===== src/rtl/adc_sampler.sv =====
// adc_sampler: paces conversions of a 16-bit-frame serial ADC at a fixed
// sample rate and hands each 12-bit result to the sample FIFO as a
// one-cycle enqueue strobe. Samples arriving while the FIFO is full are
// dropped and recorded in a sticky overrun flag and a saturating counter.
module adc_sampler #(
  parameter int CLK_DIV       = 4,
  parameter int SAMPLE_PERIOD = 2268
) (
  input  logic        clock,
  input  logic        reset,
  input  logic        enable,
  output logic        adc_cs_n,
  output logic        adc_sclk,
  input  logic        adc_sdata,
  input  logic        full,
  output logic [11:0] data_out,
  output logic        enqueue,
  output logic        overrun,
  output logic [7:0]  drop_count
);

  localparam int DIV_W = (CLK_DIV > 1) ? $clog2(CLK_DIV) : 1;
  localparam int CNT_W = (SAMPLE_PERIOD > 1) ? $clog2(SAMPLE_PERIOD) : 1;
  localparam logic [DIV_W-1:0] DIV_LAST = DIV_W'(CLK_DIV - 1);
  localparam logic [CNT_W-1:0] CNT_LAST = CNT_W'(SAMPLE_PERIOD - 1);
  localparam logic [3:0]       BIT_LAST = 4'd15;

  typedef enum logic [2:0] {
    ST_IDLE  = 3'd0,
    ST_SETUP = 3'd1,
    ST_SHIFT = 3'd2,
    ST_HOLD  = 3'd3,
    ST_EMIT  = 3'd4
  } state_t;

  // Drop counter increment that sticks at its maximum instead of wrapping.
  function automatic logic [7:0] sat_inc8(input logic [7:0] value);
    logic [7:0] result;
    if (value == 8'hFF) begin
      result = 8'hFF;
    end else begin
      result = value + 8'd1;
    end
    return result;
  endfunction

  state_t           state_q, state_d;
  logic [CNT_W-1:0] cnt_q, cnt_d;
  logic [DIV_W-1:0] div_q, div_d;
  logic [3:0]       bit_q, bit_d;
  logic             phase_q, phase_d;    // 1: SCLK high phase, 0: low phase
  logic [11:0]      shift_q, shift_d;    // leading frame bits fall off the top
  logic             sync1_q, sync1_d;
  logic             sync2_q, sync2_d;
  logic             cs_n_q, cs_n_d;
  logic             sclk_q, sclk_d;
  logic [11:0]      data_q, data_d;
  logic             enq_q, enq_d;
  logic             ovr_q, ovr_d;
  logic [7:0]       drop_q, drop_d;
  logic             tick_s;

  // Next-state logic: rate counter, conversion sequencer and the output values
  // for the state being entered, so every output is a plain flop.
  always_comb begin
    state_d = state_q;
    div_d   = div_q;
    bit_d   = bit_q;
    phase_d = phase_q;
    shift_d = shift_q;
    data_d  = data_q;
    enq_d   = 1'b0;
    ovr_d   = ovr_q;
    drop_d  = drop_q;
    sync1_d = adc_sdata;
    sync2_d = sync1_q;

    // Sample-rate counter; parked at zero while disabled.
    if (enable) begin
      if (cnt_q == CNT_LAST) begin
        cnt_d = {CNT_W{1'b0}};
      end else begin
        cnt_d = cnt_q + CNT_W'(1);
      end
    end else begin
      cnt_d = {CNT_W{1'b0}};
    end
    tick_s = enable && (cnt_q == CNT_LAST);

    case (state_q)
      ST_IDLE: begin
        // Ticks seen in any other state are simply lost.
        if (tick_s) begin
          state_d = ST_SETUP;
          div_d   = {DIV_W{1'b0}};
        end else begin
          state_d = ST_IDLE;
        end
      end
      ST_SETUP: begin
        if (div_q == DIV_LAST) begin
          state_d = ST_SHIFT;
          div_d   = {DIV_W{1'b0}};
          bit_d   = 4'd0;
          phase_d = 1'b0;
        end else begin
          div_d = div_q + DIV_W'(1);
        end
      end
      ST_SHIFT: begin
        if (div_q == DIV_LAST) begin
          div_d = {DIV_W{1'b0}};
          if (!phase_q) begin
            phase_d = 1'b1;
          end else begin
            // End of the high phase: capture the bit, start the next one.
            shift_d = {shift_q[10:0], sync2_q};
            phase_d = 1'b0;
            if (bit_q == BIT_LAST) begin
              state_d = ST_HOLD;
            end else begin
              bit_d = bit_q + 4'd1;
            end
          end
        end else begin
          div_d = div_q + DIV_W'(1);
        end
      end
      ST_HOLD: begin
        if (div_q == DIV_LAST) begin
          state_d = ST_EMIT;
          div_d   = {DIV_W{1'b0}};
          // Decide accept/drop now so the strobe is registered and lands in
          // the EMIT cycle. Only this block writes the FIFO, so full cannot
          // newly assert between this look and the strobe.
          if (!full) begin
            data_d = shift_q;
            enq_d  = 1'b1;
          end else begin
            ovr_d  = 1'b1;
            drop_d = sat_inc8(drop_q);
          end
        end else begin
          div_d = div_q + DIV_W'(1);
        end
      end
      ST_EMIT: begin
        state_d = ST_IDLE;
      end
      default: begin
        state_d = ST_IDLE;
        div_d   = {DIV_W{1'b0}};
        bit_d   = 4'd0;
        phase_d = 1'b0;
      end
    endcase

    // Pin levels follow the state being entered.
    if ((state_d == ST_SETUP) || (state_d == ST_SHIFT)) begin
      cs_n_d = 1'b0;
    end else begin
      cs_n_d = 1'b1;
    end
    if ((state_d == ST_SHIFT) && !phase_d) begin
      sclk_d = 1'b0;
    end else begin
      sclk_d = 1'b1;
    end
  end

  // All state and output registers; reset returns the ADC pins to idle at once.
  always_ff @(posedge clock or posedge reset) begin
    if (reset) begin
      state_q <= ST_IDLE;
      cnt_q   <= {CNT_W{1'b0}};
      div_q   <= {DIV_W{1'b0}};
      bit_q   <= 4'd0;
      phase_q <= 1'b0;
      shift_q <= 12'd0;
      sync1_q <= 1'b0;
      sync2_q <= 1'b0;
      cs_n_q  <= 1'b1;
      sclk_q  <= 1'b1;
      data_q  <= 12'd0;
      enq_q   <= 1'b0;
      ovr_q   <= 1'b0;
      drop_q  <= 8'd0;
    end else begin
      state_q <= state_d;
      cnt_q   <= cnt_d;
      div_q   <= div_d;
      bit_q   <= bit_d;
      phase_q <= phase_d;
      shift_q <= shift_d;
      sync1_q <= sync1_d;
      sync2_q <= sync2_d;
      cs_n_q  <= cs_n_d;
      sclk_q  <= sclk_d;
      data_q  <= data_d;
      enq_q   <= enq_d;
      ovr_q   <= ovr_d;
      drop_q  <= drop_d;
    end
  end

  assign adc_cs_n   = cs_n_q;
  assign adc_sclk   = sclk_q;
  assign data_out   = data_q;
  assign enqueue    = enq_q;
  assign overrun    = ovr_q;
  assign drop_count = drop_q;

endmodule


===== config.mk =====
export PLATFORM = ihp-sg13g2
export DESIGN_NAME = adc_sampler
export DESIGN_NICKNAME = d
export VERILOG_FILES = /design/src/rtl/adc_sampler.sv
export SDC_FILE = /design/constraint.sdc
export NUM_CORES = 1
export LEC_CHECK = 0
export BUFFER_PORTS_ARGS = -buffer_cell sg13g2_buf_2
export CAP_MARGIN = 10
export CORE_MARGIN = 22
export CORE_UTILIZATION = 60
export DETAILED_ROUTE_END_ITERATION = 10
export HOLD_SLACK_MARGIN = 0.1
export PLACE_DENSITY = 0.84
export SYNTH_ARGS = -nofsm -noshare
export SYNTH_HDL_FRONTEND = slang
export SYNTH_SLANG_ARGS = --single-unit
export TNS_END_PERCENT = 1

===== constraint.sdc =====
create_clock -name clock -period 2.6 [get_ports clock]
set_input_delay 0.13 -clock clock [delete_from_list [all_inputs] [get_ports clock]]
set_output_delay 0.13 -clock clock [all_outputs]
set_load 0.02 [all_outputs]

---- Word-level counts from Yosys, hierarchy flattened ----
Cells that the tools add are included.
word-level totals
  input port bits ......................... 5
  bits in read-only memories .............. 0
  bits in writable memories ............... 0
  output and inout bits ................... 24
  flip-flop bits (word level) ............. 60
  latch bits .............................. 0
  memories kept ........................... 0
operators by class
  $lt $le $gt $ge ......................... 0
  eq/ne operators ......................... 15
  mux-type cells .......................... 27
  divide/modulo/power cells ............... 0
  shifts and indexed selects .............. 0
  multipliers ............................. 0
  reduce and logical (&&, ||, !) cells .... 12
  $add $sub $neg .......................... 4
  bitwise operators ....................... 3
operators with widths
  kind                                                              count
  12-bit two-way mux                                                2
  4-bit two-way mux                                                 4
  3-bit two-way mux                                                 5
  12-bit by 1-bit adder with 12-bit output (second input constant)  1
  12-bit == test (second input constant)                            1
  3-bit case mux with 4 select lines                                1
  4-bit case mux with 3 select lines                                1
  2-bit inequality test (second input constant)                     5
  3-bit by 2-bit == test with 1-bit output (second input constant)  3
  1-bit two-way mux                                                 9
  3-bit AND reduction                                               3
  8-bit by 1-bit adder with 8-bit output (second input constant)    1
  8-bit == test (second input constant)                             1
  8-bit two-way mux                                                 1
  3-bit by 1-bit == test with 1-bit output (second input constant)  2
  2-bit case mux with 3 select lines                                1
  3-bit OR reduction                                                2
  5-bit AND reduction                                               1
  4-bit by 1-bit adder with 4-bit output (second input constant)    1
  4-bit == test (second input constant)                             1
  2-bit two-way mux                                                 2
  3-bit == test (second input constant)                             1
  3-bit logical NOT                                                 1
  1-bit inverter                                                    3
  7 further kinds                                                   8

---- Depth between registers and ports, before layout ----
Gate-level depths: netlist (run 1).
  depth after elaboration ................. 8
  mapped depth ............................ 5
  depth with buffers taken out ............ 4

---- Worst setup path after synthesis (run 1) ----
OpenSTA, ideal clock, no wires.
  path kind ............................... flip-flop to flip-flop
  start point ............................. register div_q[0]
  end point ............................... register data_q[0] (netlist: data_out[0])
  path slack .............................. 1.529 ns
  clock period less this slack ............ 1.071 ns
  required time ........................... 2.478 ns
  cell stages (with the launch flop) ...... 5
  setup time .............................. 0.122 ns
  buffers on the path ..................... 1
  arrival ................................. 0.949 ns
  path through ............................ dfrbpq_1 -> nand3_1 -> nor3_2 -> buf_8 -> mux2_1
on the way
  cells in the longest elaborated chain, start to end .. 2
ends and longest elaborated chain
  what                                  line  text
  start, declared                       49    logic [DIV_W-1:0] div_q, div_d;
  start signal, assigned                176   div_q <= {DIV_W{1'b0}};
  start signal, assigned                191   div_q <= div_d;
  2-bit == test                         130   if (div_q == DIV_LAST) begin
  3-bit AND reduction (no source line)  n/a
  end signal, assigned                  199   data_q <= data_d;
  end, declared                         57    logic [11:0] data_q, data_d;
No other way between the ends.
A chain may end at the register's enable or synchronous reset.

---- Worst setup path after layout (run 1) ----
  start point ............................. register state_q[0]
  end point ............................... register data_q[8] (netlist: data_out[8])
on the way
  cells in the longest elaborated chain, start to end .. 2
ends and longest elaborated chain
  what                                      line  text
  start, declared                           47    state_t state_q, state_d;
  start signal, assigned                    189   state_q <= state_d;
  3-bit by 2-bit == test with 1-bit output  90    case (state_q)
  3-bit AND reduction (no source line)      n/a
No other way between the ends.

==> metrics, run 1 <==
Mapped Avg Cell Area=20.6 um2; number of buffers inserted during clock tree synthesis=17; Final setup viols=0; number of instances in the synthesized netlist=between 200 and 250; relative max-transition margin=between 80% and 90%; drt first-iter violations=72; fraction of layout instances using a drive strength above 1=17.1%; antenna violations before repair=0; clock-pin slew on the worst setup and hold paths=0.03 ns; count of antenna diodes in the layout=0; overall fraction of global-route tracks in use=under 10%; drt drc=0; setup slack of the worst register-to-register path=approximately 1.1 ns; post-route design area=5640 um2; wire length of the first global-routing pass=11900 um; chip height=between 100 and 150 um; maximum number of pins on one net before global-route repair=17; dominant cells by area after synthesis=dfrbpq_1 60%, mux2_1 10%, nor2_1 3.7%; number of sinks driven by the clock tree=60; Post-Synthesis Cell Area=4900 um2; Fin. Hold Viols=0; crit-path max FO=8; run status=complete, but fails checks; total number of vias=roughly 1900; drt first pass iters=4; Primary FF master, synth=dfrbpq_1; total of buffers placed on input and output ports=28; number of synthesis warnings=1; antenna-violating nets left=0; RSZ-0062 raised after global routing=no; source of the critical timing path=state_q[0]$_DFF_PP0_; detailed-routed wire length on Metal3=3210 um; post-layout min period=roughly 1.5 ns; die extent in x=around 130 um; max-slew violation count=0; overflow left after global routing=0; RePlAce Congestion=around 0.5; clock tree from TritonCTS=built; row count=23; most instantiated library cell after synthesis=dfrbpq_1; r2r endpoint=data_out[8]$_DFFE_PP0P_; worst-case vdd ir drop=2.60 mV; Metal4 WL post-DR=about 100 um; Routed Wire Length=roughly 7500 um; Via density=about 6.3; critical path class=flip-flop to flip-flop; data arrival time of the critical path=1.67 ns; Initial Util=approximately 62%; violated checks=max-fanout violations; wire per inst=25.2 um; latest clock arrival within the worst-skew pair=~0.33 ns; worst slew pin tran=around 0.33 ns; die outline area=18000 um2; ports placed on the boundary=29; number of max-fanout violations in the final report=1; total power per unit cell area=~350 nW/um2; summed negative setup slack over all endpoints=0 ns; worst hold margin=~0.17 ns; most area-hungry cell type in the Yosys netlist=dfrbpq_1; worst clock skew on the final layout=between 0.005 and 0.006 ns; leakage dissipation=roughly 0.18 uW; worst slack after detailed placement=~1.2 ns; tap cell count=0; endpoint kind of the worst setup timing path=flip-flop; growth of design area from synthesis to finish=15.3%; dpl hpwl=~5300 um; Floorplan Core Area=around 7800 um2; number of buffers on the longest clock path=2; peak clock frequency supported by timing=a little under 0.7 GHz; area share of the largest cell type after synthesis=between 60% and 70%; Worst Reg2Reg Path Length in Cells=4; smallest setup slack after layout=around 1.1 ns; crit path launch type=flip-flop; maximum capacitance violations=0; Post-Synthesis Net Count=about 240; Worst Path Required=around 2.8 ns; HP Class=input port to async pin; number of flip-flops and latches in the synthesized netlist=60; Filler cells=328; H-tree depth reported by CTS=4; clock tree root buffer cell=buf_4; Final nets=about 300; area post-placement=approximately 5200 um2; DRT Metal2 WL=around 4200 um; startpoint of the most critical register-to-register path=state_q[0]$_DFF_PP0_; commonest cells in the netlist=60 x dfrbpq_1, 27 x mux2_1, 25 x nor2_1; period utilization=approximately 56%; Seq/Total Area, Yosys=between 60% and 70%; number of global-route vias before repair=approximately 1900; library cells used by synthesis=31
timing repair:
item	in CTS	in global routing
endpoints found under the hold margin	11	0
resized for setup	0	0
hold buffers	3	0
setup buffers	0	0
stage by stage:
stage          instances  util [%]  total power, uW
6_report             298      71.9             2000
5_1_grt              298      71.9             2050
4_1_cts              298      71.9             2010
3_5_place_dp         274      66.1             1280
3_3_place_gp         274      66.1             1280
2_1_floorplan        238         -             1270
routing by layer:
layer | track usage, % | vias up | share of wire, %
Metal3 | 9.27 | 20 | 43
Metal5 | 0 | - | 0
Metal4 | 0 | 0 | 1.4
Metal1 | - | 995 | -
Metal2 | 15.7 | 872 | 56
layout by cell type, fill, tap and decap left out, types with 2 or more instances in the layout:
| cell | n |
|---|---|
| nand2_1 | 17 |
| buf_8 | 16 |
| nand2b_1 | 5 |
| o21ai_1 | 9 |
| or2_1 | 2 |
| nor4_1 | 4 |
| inv_1 | 18 |
| xor2_1 | 4 |
| a21o_1 | 3 |
| buf_2 | 28 |
| nand4_1 | 8 |
| buf_1 | 13 |
| and2_1 | 2 |
| mux2_1 | 27 |
| dfrbpq_1 | 60 |
| a21oi_1 | 10 |
| dlygate4sd3_1 | 3 |
| nor3_2 | 3 |
| nor2_1 | 25 |
| and4_1 | 3 |
| or4_1 | 2 |
| xnor2_1 | 10 |
| nor3_1 | 7 |
| nand3_1 | 8 |
| a22oi_1 | 3 |
| nor4_2 | 2 |
logic make-up (layout without fill, tap and decap cells):
family,Yosys count,count (layout),synth area share [%]
simple gates,92,92,17.7
flops,60,60,60.0
mux,27,27,10.0
compound gates,26,26,5.26
buf+inv,19,79,2.82
xor+xnor,14,14,4.15
final cells by class:
class | count | area [um2] | area share [%]
clock inverters | 4 | 21.8 | 0.386
multi-input cells | 159 | 1820 | 32.2
inverters | 14 | 76.2 | 1.35
flip-flops and latches | 60 | 2940 | 52.1
clock buffers | 17 | 392 | 6.94
repair buffers | 44 | 397 | 7.04
registers in the layout, indices dropped and copies added, names as in the netlist, 2 cells and up:
| signal | cells |
|---|---|
| data_out | 12 |
| shift_q | 12 |
| state_q | 3 |
| div_q | 2 |
| drop_count | 8 |
| cnt_q | 12 |
| bit_q | 4 |
worst max-delay path, cell delays in order (launching register included):
cell and delay, ns:
dfrbpq_1 0.25, nand3_1 0.29, nor3_2 0.33, buf_1 0.26, mux2_1 0.20
where the power goes:
group	internal [uW]	switching (uW)
combinational	10.1	17.0
sequential	1240	6.23
clock	467	258
worst max-delay path by stage:
stage	slack, ns	end	depth (start not counted)
after floorplan	1.21	adc_cs_n$_DFF_PP1_	1
after CTS	1.16	data_out[10]$_DFFE_PP0P_	4
after global placement	1.24	data_out[9]$_DFFE_PP0P_	4
after global routing	1.05	data_out[4]$_DFFE_PP0P_	4
final	1.14	data_out[8]$_DFFE_PP0P_	4
after detailed placement	1.16	data_out[8]$_DFFE_PP0P_	4
(Power assumes the default switching activity.)
==> inputs of run 2 (changes only) <==
- CORE_UTILIZATION: 60 -> 58
- PLACE_DENSITY: 0.84 -> 0.82
- clock period: 2.6 -> 1.43 ns (I/O delays scaled with it)
==> metrics, run 2 (synthesized netlist as in run 1, its figures left out) <==
peak clock frequency supported by timing=0.816 GHz (+19%); post-layout min period=1.23 ns (-0.229 ns); number of sinks driven by the clock tree=60 (unchanged); area used by sequential logic in the layout=2940 um2 (unchanged); Multi-input gate area=1820 um2 (unchanged); Worst Path Required=1.64 ns (-1.17 ns); total number of vias=1862 (-1.3%); growth of design area from synthesis to finish=16.9%; total power per unit cell area=634 nW/um2 (+79%); worst-case vdd ir drop=8.86 mV (+240%); drt first-iter violations=110 (+53%); die extent in x=136 um (+1.2%); Filler cells=361 (+10%); cells resized by post-CTS repair=0 (unchanged); Pwr Total=3630 uW (+82%); wire length of the first global-routing pass=12000 um (+1.3%); overflow left after global routing=0 (unchanged); antenna violations before repair=0 (unchanged); critical path class=flip-flop to flip-flop; worst slack after detailed placement=0.206 ns (-0.951 ns); summed negative setup slack over all endpoints=0 ns (unchanged); crit path launch type=flip-flop; Initial Util=58.9% (-3.5 points); antenna-violating nets left=0 (unchanged); relative max-transition margin=87.3% (+0.69 points); maximum number of pins on one net before global-route repair=17 (unchanged); tap cell count=0 (unchanged); Final nets=308 (+2.3%); Final setup viols=0 (unchanged); count of antenna diodes in the layout=0 (unchanged); row count=24 (+4.3%); drt drc=0 (unchanged); Floorplan Core Area=8320 um2 (+6.0%); Global Route Metal3 Usage=9.01% (-0.25 points); area post-placement=5250 um2 (+1.2%); crit-path max FO=7 (-1); wire per inst=24.5 um (-2.6%); clock tree root buffer cell=buf_4; overall fraction of global-route tracks in use=6.14% (+0.097 points); Fin. Hold Viols=0 (unchanged); clock tree from TritonCTS=built; ports placed on the boundary=29 (unchanged); maximum capacitance violations=0 (unchanged); Metal4 layer usage reported by global route=0% (unchanged); latest clock arrival within the worst-skew pair=0.33 ns (about the same); Via density=6.10 (-3.6%); core utilization of the finished layout=68.8% (-3.1 points); RePlAce Congestion=0.486 (-3.0%); run status=complete, but fails checks; worst stage delay on the critical path=0.27 ns (-0.06 ns); RSZ-0062 raised after global routing=no; drt first pass iters=4 (unchanged); layer carrying the most global-route usage=Metal2; violated checks=max-fanout violations; smallest setup slack after layout=0.204 ns (-0.941 ns); fraction of layout instances using a drive strength above 1=17.7% (+0.59 points); Metal2 layer usage reported by global route=16.6% (+0.81 points); chip height=136 um (+1.2%); worst clock skew on the final layout=0.00323 ns (-0.00261 ns); number of global-route vias before repair=1956 (+2.7%); post-route design area=5720 um2 (+1.4%); data arrival time of the critical path=1.44 ns (-0.23 ns); max-slew violation count=0 (unchanged); Routed Wire Length=7490 um (-0.33%); number of buffers on the longest clock path=2 (unchanged); total of buffers placed on input and output ports=28 (unchanged); number of buffers inserted during clock tree synthesis=17 (unchanged); dpl hpwl=5580 um (+5.6%); number of max-fanout violations in the final report=1 (unchanged); endpoint kind of the worst setup timing path=flip-flop; H-tree depth reported by CTS=4 (unchanged); critical-path cell with the highest stage delay=nor3_2; clock-pin slew on the worst setup and hold paths=0.03 ns (about the same); HP Class=flip-flop to flip-flop; die outline area=18500 um2 (+2.3%); worst slew pin tran=0.317 ns (-0.0174 ns); commonest non-fill, non-tap cell in the layout=dfrbpq_1; most frequent cells in the layout=60 x dfrbpq_1, 30 x buf_2, 27 x mux2_1; cell-by-cell listing of the critical path=nand3_1 > nor3_2 > buf_2 > mux2_1; period utilization=85.7% (+30 points); leakage dissipation=0.203 uW (+15%)
## run 2: what timing repair did
item                                   in CTS  in global routing
hold buffers                                4                  0
endpoints found under the hold margin      25                  0
setup buffers                               0                  0
## run 2: per-stage QoR
step,std cells,hold WS (ns)
global placement,280,0.163
CTS,305,0.195
finish,305,0.196
global route,305,0.175
floorplan,238,0.104
detailed placement,280,0.163
## run 2: worst paths after layout
path | from | endpoint | slack, ns | cells after the start
worst max-delay path | div_q[0]$_DFFE_PP0P_ | shift_q[5]$_DFFE_PP0P_ | 0.20 | 4
worst min-delay path | sync1_q$_DFF_PP0_ | sync2_q$_DFF_PP0_ | 0.20 | 0
worst max register to register | div_q[0]$_DFFE_PP0P_ | shift_q[5]$_DFFE_PP0P_ | 0.20 | 4
worst min register to register | sync1_q$_DFF_PP0_ | sync2_q$_DFF_PP0_ | 0.20 | 0
max in group asynchronous | reset | adc_sclk$_DFF_PP1_ | 0.52 | 5
min in group asynchronous | reset | div_q[0]$_DFFE_PP0P_ | 0.46 | 3
## run 2: worst max-delay path, delay by kind of cell (launching register included)
| family | cells | cell delay [ns] |
|---|---|---|
| buffers and inverters | 1 | 0.20 |
| DFF | 1 | 0.24 |
| muxes | 1 | 0.18 |
| and+or+nand+nor | 2 | 0.49 |
## run 2: final cells by class
class / instances / share of cell area (%)
clock buffer: 17 / 6.85
clock inverter: 4 / 0.380
inverter: 14 / 1.33
multi-input combinational: 159 / 31.8
sequential: 60 / 51.3
timing repair buffer: 51 / 8.34
## run 2: power breakdown
group / switching, uW / total, uW / internal [uW]
clock: 458 / 1310 / 849
combinational: 32.6 / 54.1 / 21.4
sequential: 10.7 / 2270 / 2260
total: 502 / 3630 / 3130
## run 2: metal layers
metal   part of all wire, %  routed length (um)
Metal2                   58                4340
Metal3                   41                3060
Metal4                  1.1                  82
Metal5                    0                   0
